### config.mk
export PLATFORM = asap7
export DESIGN_NAME = dmem_arbiter
export DESIGN_NICKNAME = d
export VERILOG_FILES = /design/src/rtl/dmem_arbiter.sv
export SDC_FILE = /design/constraint.sdc
export NUM_CORES = 1
export LEC_CHECK = 0
export ABC_AREA = 1
export BUFFER_PORTS_ARGS = -buffer_cell BUFx4_ASAP7_75t_R
export CELL_PAD_IN_SITES_DETAIL_PLACEMENT = 0
export CELL_PAD_IN_SITES_GLOBAL_PLACEMENT = 1
export CORE_AREA = 0.5 0.5 14 14.2
export CORNER = BC
export DETAILED_ROUTE_END_ITERATION = 7
export DIE_AREA = 0 0 14.5 14.7
export HOLD_SLACK_MARGIN = 10.0
export PLACE_DENSITY_LB_ADDON = 0.1
export SLEW_MARGIN = 20
export SYNTH_ARGS = -nofsm -noshare
export SYNTH_HDL_FRONTEND = slang
export SYNTH_SLANG_ARGS = --single-unit
### constraint.sdc
# times in ps, capacitances in fF
create_clock -name clk -period 190 [get_ports clk]
set_input_delay 19 -clock clk [delete_from_list [all_inputs] [get_ports clk]]
set_output_delay 19 -clock clk [all_outputs]
set_load 10 [all_outputs]
### src/rtl/dmem_arbiter.sv
// Shares one data memory between the pipeline (port A, default priority) and a
// secondary requester (port B) that is force-granted after MAX_WAIT denied cycles.
module dmem_arbiter #(
    parameter int DW       = 22,
    parameter int AW       = 22,
    parameter int MAX_WAIT = 4
) (
    input  logic          clk,
    input  logic          rst,
    input  logic          a_req,
    input  logic          a_we,
    input  logic [AW-1:0] a_addr,
    input  logic [DW-1:0] a_wdata,
    output logic          a_gnt,
    output logic          a_stall,
    output logic          a_rvalid,
    output logic [DW-1:0] a_rdata,
    input  logic          b_req,
    input  logic          b_we,
    input  logic [AW-1:0] b_addr,
    input  logic [DW-1:0] b_wdata,
    output logic          b_gnt,
    output logic          b_rvalid,
    output logic [DW-1:0] b_rdata,
    output logic          mem_we,
    output logic [AW-1:0] mem_addr,
    output logic [DW-1:0] mem_wdata,
    input  logic [DW-1:0] mem_rdata
);

    typedef enum logic [1:0] {
        OWN_NONE = 2'd0,
        OWN_A    = 2'd1,
        OWN_B    = 2'd2
    } rd_own_e;

    localparam logic [3:0] WAIT_LIMIT = 4'(MAX_WAIT);

    logic [3:0]    wait_cnt_q, wait_cnt_d;
    rd_own_e       rd_own_q, rd_own_d;
    logic [AW-1:0] addr_q, addr_d;
    logic [DW-1:0] wdata_q, wdata_d;
    logic [DW-1:0] a_rdata_q, a_rdata_d;
    logic [DW-1:0] b_rdata_q, b_rdata_d;
    logic          force_b;

    // Grants are held low while reset is asserted so the memory sees no access.
    always_comb begin
        force_b = b_req && (wait_cnt_q == WAIT_LIMIT);
        a_gnt   = 1'b0;
        b_gnt   = 1'b0;
        if (rst) begin
            if (force_b) begin
                b_gnt = 1'b1;
            end else if (a_req) begin
                a_gnt = 1'b1;
            end else if (b_req) begin
                b_gnt = 1'b1;
            end
        end
    end

    assign a_stall = a_req & ~a_gnt;

    always_comb begin
        mem_we     = 1'b0;
        addr_d     = addr_q;
        wdata_d    = wdata_q;
        rd_own_d   = OWN_NONE;
        wait_cnt_d = wait_cnt_q;
        if (a_gnt) begin
            mem_we  = a_we;
            addr_d  = a_addr;
            wdata_d = a_wdata;
            if (!a_we) rd_own_d = OWN_A;
        end else if (b_gnt) begin
            mem_we  = b_we;
            addr_d  = b_addr;
            wdata_d = b_wdata;
            if (!b_we) rd_own_d = OWN_B;
        end
        if (!b_req || b_gnt) begin
            wait_cnt_d = 4'd0;
        end else if (wait_cnt_q != WAIT_LIMIT) begin
            wait_cnt_d = wait_cnt_q + 4'd1;
        end
    end

    // Idle cycles replay the last address/data so the memory bus does not toggle.
    assign mem_addr  = addr_d;
    assign mem_wdata = wdata_d;

    always_comb begin
        a_rdata_d = a_rdata_q;
        b_rdata_d = b_rdata_q;
        if (rd_own_q == OWN_A) a_rdata_d = mem_rdata;
        if (rd_own_q == OWN_B) b_rdata_d = mem_rdata;
    end

    assign a_rvalid = (rd_own_q == OWN_A);
    assign b_rvalid = (rd_own_q == OWN_B);
    assign a_rdata  = a_rdata_d;
    assign b_rdata  = b_rdata_d;

    always_ff @(posedge clk or negedge rst) begin
        if (!rst) begin
            wait_cnt_q <= 4'd0;
            rd_own_q   <= OWN_NONE;
            addr_q     <= '0;
            wdata_q    <= '0;
            a_rdata_q  <= '0;
            b_rdata_q  <= '0;
        end else begin
            wait_cnt_q <= wait_cnt_d;
            rd_own_q   <= rd_own_d;
            addr_q     <= addr_d;
            wdata_q    <= wdata_d;
            a_rdata_q  <= a_rdata_d;
            b_rdata_q  <= b_rdata_d;
        end
    end

endmodule

==> impl_results.md, run 1 <==
* Row count at 50
* Slew margin rel. at 0.608
* Antenna viol nets, final at 0
* Final wirelength at 2050 um
* Cells after synthesis at 464
* Worst-margin pin slew at 125 ps
* Placed Cells at 877
* Pwr/cell area at 22,600 nW/um^2
* Die area at 213 um^2
* 1st-pass router iterations at 3
* CP Class: flip-flop to output pin
* I/O Pins at 210
* HP Class: input pin to async pin
* Startpoint types: flip-flop
* Shortest period the worst path allows at 260 ps
* Core footprint at 182 um^2
* FMAX at 3850 MHz
* DRC at 0
* Final Hold Fails at 0
* Path depth of the worst reg2reg path at 10
* Crit Path Max Fanout at 8
* Final nets at 1,183
* Critical R2R Capture: wdata_q[18]$_DFF_PN0_
* Placer Congestion at 0.555
* FF+latch count, synth at 94
* Vias in the first global route at 6,673
* Worst skew pair latency at 49 ps
* First-pass GRT wire length at 3060 um
* RSZ-0062 raised after global routing: true
* RR Startpoint: wait_cnt_q[1]$_DFFE_PN0P_
* Failing checks: negative setup slack
* Max cap viols at 0
* Period utilization at 1.37
* Post-route insts no fill at 1,172
* Synth Cell Area at 69.5 um^2
* Ant diodes at 0
* DP Wirelength at 1210 um
* Reg2reg setup slack at -28 ps
* Total gr overflow at 0
* Clk buf depth at 2
* Leak at 82.6 nW
* H-tree levels at 3
* FF/Latch Area at 35.6 um^2
* Num CTS Buffers at 9
* Arr. time, crit path at 241 ps
* Multi-input gate area at 33.1 um^2
* PortBufs at 209
* Starting density of the core at 0.383
* Via Count at 6,652
* Gr usage total at 0.113
* CTS tree: built
* Status: finished, violations left
* Largest net degree at the start of global routing at 54
* VDD IR-drop max at 6.55 mV
* Fin. max-slew vios at 0
* Drt wl/cell at 1.75 um
* Sequential fraction of the synthesis area at 0.513
* Area grow syn2layout at 95.4%
* Critical Path RT at 171 ps
* WHS at 5.69 ps
* Setup Skew at 3.25 ps
* Initial detailed-routing violation count at 114
* Setup ws final at -69.7 ps
* Finish-stage setup viols at 121
* Die height at 14.7 um
* Vias/cell at 5.68
* Share of layout cells above drive strength 1 at 0.593
* Synth cell types at 20
* TritonCTS Sinks at 94
* Fillers at 840
* Yosys warnings at 1
* Clk pin slew, worst setup/hold paths at 21 ps
* Kind of end point of the critical path: output pin
* Clock Tree Root: BUFx4
* Syn avg cell area at 0.150 um^2
* Die W at 14.5 um
-- how the worst max path moves through the flow --
stage	startpoint	end	slack, ps	cells past startpoint
after floorplan	wait_cnt_q[0]$_DFFE_PN0P_	addr_q[2]$_DFF_PN0_	-10	8
after global placement	wait_cnt_q[1]$_DFFE_PN0P_	mem_addr[8]	-14	8
after detailed placement	wait_cnt_q[1]$_DFFE_PN0P_	mem_addr[4]	-17	8
after CTS	wait_cnt_q[3]$_DFFE_PN0P_	mem_wdata[13]	-67	9
after global routing	wait_cnt_q[0]$_DFFE_PN0P_	mem_addr[4]	-80	8
final	wait_cnt_q[0]$_DFFE_PN0P_	mem_addr[7]	-70	8
-- power by group --
| group | internal, mW | switching [mW] | total [mW] |
|---|---|---|---|
| logic | 0.827 | 0.914 | 1.74 |
| registers | 0.781 | 0.0756 | 0.857 |
| clock network | 0.192 | 0.274 | 0.466 |
-- timing repair --
item / CTS / global route
cloned: 12 / 4
setup buffers: 62 / 36
hold buffers: 166 / 7
pin swaps: 38 / 25
setup endpoints to repair: 99 / 122
resized for setup: 281 / 73
endpoints found under the hold margin: 164 / 7
-- cells in the mapped netlist --
library cell | number | area share
TIEHIx1 | 1 | 0.00063
AOI21x1 | 90 | 0.15
AND3x4 | 1 | 0.0029
INVx2 | 2 | 0.0017
XOR2x2 | 2 | 0.0046
AND2x2 | 3 | 0.0038
BUFx6f | 10 | 0.021
OAI21x1 | 1 | 0.0017
AO21x1 | 44 | 0.055
NOR2x2 | 1 | 0.0021
BUFx4f | 4 | 0.0067
AO22x1 | 1 | 0.0019
NAND2x1 | 51 | 0.064
DFFASRHQNx1 | 94 | 0.51
INVx3 | 1 | 0.0010
INVx1 | 46 | 0.029
BUFx3 | 5 | 0.0063
NAND2x2 | 1 | 0.0021
BUFx2 | 9 | 0.0094
NOR2x1 | 97 | 0.12
-- per-layer routing --
layer,GRT usage,vias up,routed length (um)
M2,0.212,3544,617
M6,0,0,0
M3,0.265,400,1170
M5,0.0399,2,111
M1,-,2567,-
M7,0,-,0
M4,0.0278,139,151
-- kinds of logic (layout without fill, tap and decap cells) --
group	count (synthesis)	count (layout)	share of synthesized area
buf+inv	77	592	0.0751
flops	94	94	0.513
xor+xnor	2	2	0.00461
other cells	1	94	0.000629
compound gates	136	136	0.210
simple gates	154	154	0.197
-- flip-flops by register name, indices dropped and copies added, names as in the netlist --
name / count
a_rdata_q: 22
wdata_q: 22
wait_cnt_q: 4
addr_q: 22
rd_own_q: 2
b_rdata_q: 22
-- worst max-delay path, cell delays in order (launching register included) --
cell	delay (ps)
DFFASRHQNx1	52
AND2x2	22
NAND2x1	8
AOI21x1	20
INVx3	21
BUFx12f	20
NAND2x1	12
AOI21x1	11
BUFx6f	18
-- layout make-up --
class | instances | share of cell area
Tap cell | 100 | 0.0215
Timing Repair Buffer | 527 | 0.409
Clock buffer | 11 | 0.00977
Tie cell | 94 | 0.0303
Sequential cell | 94 | 0.262
Multi-Input combinational cell | 292 | 0.244
Clock inverter | 5 | 0.00644
Inverter | 49 | 0.0164
-- layout by cell type (no fill, tap or decap), types with 2 or more instances in the layout --
cell type	synthesis	routed
BUFx2	9	173
CKINVDCx5p33	0	2
AO21x1	44	37
DFFASRHQNx1	94	94
INVx3	1	4
BUFx4	0	124
NOR2x2	1	41
BUFx12f	0	22
TIEHIx1	1	94
NOR2x1	97	57
AO21x2	0	7
XOR2x2	2	2
NAND2x2	1	34
NAND2x1	51	18
INVx2	2	2
INVx1	46	45
AOI21x1	90	90
BUFx3	5	105
BUFx6f	10	111
-- metrics by stage --
stage	instance area, um^2	total power, mW	utilization	setup WS (ps)	TNS, ps
after floorplan	73.9	1.69	-	-10.3	-740
after global placement	99.0	2.08	0.545	-14.0	-554
after detailed placement	99.0	2.09	0.545	-17.3	-651
after CTS	129	2.94	0.708	-67.0	-4433
after global routing	136	3.14	0.748	-79.8	-5674
final	136	3.06	0.748	-69.7	-4656
Note: power is estimated with default switching activity, not from simulation.
==> run 2, diff against run 1 <==
- CORE_AREA: 0.5 0.5 14 14.2 -> 0.5 0.5 13.8 14
- CTS_BUF_LIST: unset -> BUFx4_ASAP7_75t_R BUFx8_ASAP7_75t_R
- DIE_AREA: 0 0 14.5 14.7 -> 0 0 14.3 14.5
==> impl_results.md, run 2 (same netlist as run 1, synthesis figures left out) <==
* Clk pin slew, worst setup/hold paths at 24 ps (+2 ps)
* Cell Area, Placed at 98.9 um^2 (about the same)
* I/O Pins at 210 (unchanged)
* DRC at 0 (unchanged)
* H-tree levels at 3 (unchanged)
* Ant diodes at 0 (unchanged)
* Core footprint at 175 um^2 (-3.6%)
* Num CTS Buffers at 9 (unchanged)
* Hold Startpoint: b_addr[20]
* Fin. max-slew vios at 0 (unchanged)
* Max cap viols at 0 (unchanged)
* Hold depth at 5
* CTS tree: built
* RSZ-0062 raised after global routing: true
* Placer Congestion at 0.576 (+3.8%)
* Arr. time, crit path at 246 ps (+6 ps)
* WHS at 12.3 ps (+6.57 ps)
* Drt wl/cell at 1.63 um (-6.9%)
* Worst-margin pin slew at 126 ps (+0.941 ps)
* Clock Tree Root: BUFx4
* Finish-stage setup viols at 111 (-8.3%)
* DP Worst Slack at -19.8 ps (-2.54 ps)
* Path depth of the worst reg2reg path at 9 (-1)
* Setup ws final at -75.4 ps (-5.71 ps)
* Design Area, Final at 136 um^2 (+0.24%)
* Final Hold Fails at 0 (unchanged)
* Leak at 80.5 nW (-2.6%)
* TritonCTS Sinks at 94 (unchanged)
* Die height at 14.5 um (-1.4%)
* Kind of end point of the critical path: output pin
* Die area at 207 um^2 (-2.7%)
* Clk buf depth at 2 (unchanged)
* DP Wirelength at 1180 um (-2.2%)
* Slew margin rel. at 0.605 (-0.00294)
* Gr usage total at 0.110 (-0.00251)
* Slowest CP cell: DFFASRHQNx1
* Row count at 49 (-2.0%)
* Crit-path max cell delay at 54 ps (+3 ps)
* Crit Path Max Fanout at 14 (+6)
* Vias/cell at 5.64 (-0.58%)
* Reg2reg setup slack at -14 ps (+15 ps)
* Setup Skew at 4.18 ps (+0.926 ps)
* Status: finished, violations left
* Area grow syn2layout at 95.9%
* Startpoint types: flip-flop
* Most common cell after layout, fill and taps aside: BUFx2
* Die W at 14.3 um (-1.4%)
* Vias in the first global route at 6,632 (-0.61%)
* Failing checks: negative setup slack
* Setup_tns at -4684 ps (-27.9 ps)
* Final wirelength at 1970 um (-4.2%)
* FMAX at 3770 MHz (-2.2%)
* Starting density of the core at 0.397 (+0.0142)
* Commonest cells after routing, fill and taps aside: 236 x BUFx2, 124 x BUFx4, 105 x BUFx6f
* Via Count at 6,805 (+2.3%)
* RR Startpoint: wait_cnt_q[2]$_DFFE_PN0P_
* CP Class: flip-flop to output pin
* CP startpoint: wait_cnt_q[2]$_DFFE_PN0P_
* PortBufs at 209 (unchanged)
* Antenna viol nets, final at 0 (unchanged)
* Most common cell on crit path: AOI21x1
* Pwr/cell area at 21,900 nW/um^2 (-2.8%)
* Initial detailed-routing violation count at 129 (+13%)
* Period utilization at 1.40 (+0.0301)
* Worst skew pair latency at 50 ps (+2 ps)
* Share of layout cells above drive strength 1 at 0.588 (-0.00574)
* 1st-pass router iterations at 4 (+1)
* First-pass GRT wire length at 2970 um (-2.9%)
* Cells along the critical path: INVx2 > NAND2x2 > NOR2x2 > AOI21x1 > INVx3 > BUFx12f > NOR2x1 > AOI21x1 > BUFx6f
* Final nets at 1,219 (+3.0%)
* VDD IR-drop max at 7.36 mV (+12%)
* HP Class: input pin to flip-flop
* Shortest period the worst path allows at 265 ps (+5.71 ps)
* Critical Path RT at 171 ps (about the same)
* Total gr overflow at 0 (unchanged)
* Largest net degree at the start of global routing at 53 (-1.9%)
run 2: changes by cell type in the layout (fill, tap and decap cells not counted), sizes merged:
cell,change
BUF,+34
INV,+1
CKINVDC,+1
run 2: layout make-up:
class | instances | area [um^2]
Tie cell | 94 | 4.11
Fill cell | 774 | 38.9
Inverter | 49 | 2.22
Clock inverter | 7 | 1.41
Sequential cell | 94 | 35.6
Tap cell | 98 | 2.86
Multi-Input combinational cell | 292 | 31.9
Clock buffer | 9 | 0.919
Timing Repair Buffer | 563 | 57.1
run 2: path summary, 6_finish.rpt:
path / end
worst max-delay path: mem_wdata[10]
worst min-delay path: addr_q[20]$_DFF_PN0_
worst max register to register: wdata_q[10]$_DFF_PN0_
worst min register to register: wdata_q[13]$_DFF_PN0_
max in group asynchronous: b_rdata_q[21]$_DFF_PN0_
min in group asynchronous: wait_cnt_q[1]$_DFFE_PN0P_
run 2: per-layer routing:
metal / wire length (um) / track usage / up-vias
M1: - / - / 2639
M2: 620 / 0.215 / 3609
M3: 1080 / 0.245 / 430
M4: 168 / 0.0364 / 127
M5: 102 / 0.0388 / 0
M6: 0 / 0 / 0
M7: 0 / 0 / -
run 2: per-stage QoR:
stage,utilization,total power [mW],instances
finish,0.778,2.98,1206
global route,0.778,3.07,1206
CTS,0.731,2.87,1135
detailed placement,0.565,2.09,874
global placement,0.565,2.09,874
floorplan,-,1.69,557
run 2: critical path, delay by kind of cell (launching register included):
family / cells / cell delay (ps)
compound gates: 2 / 31
buf+inv: 4 / 71
flops: 1 / 54
simple gates: 3 / 30
run 2: timing repair:
| action | 4_1_cts | 5_1_grt |
|---|---|---|
| endpoints found under the hold margin | 188 | 44 |
| hold buffers | 190 | 46 |
| resized for setup | 251 | 56 |
| gates cloned | 10 | 2 |
| pin swaps | 10 | 10 |
| setup buffers | 46 | 26 |
| endpoints found under the setup margin | 106 | 123 |
run 2: power by group:
group | internal, mW | switching, mW
registers | 0.781 | 0.0695
logic | 0.792 | 0.892
clock network | 0.150 | 0.300
total | 1.72 | 1.26
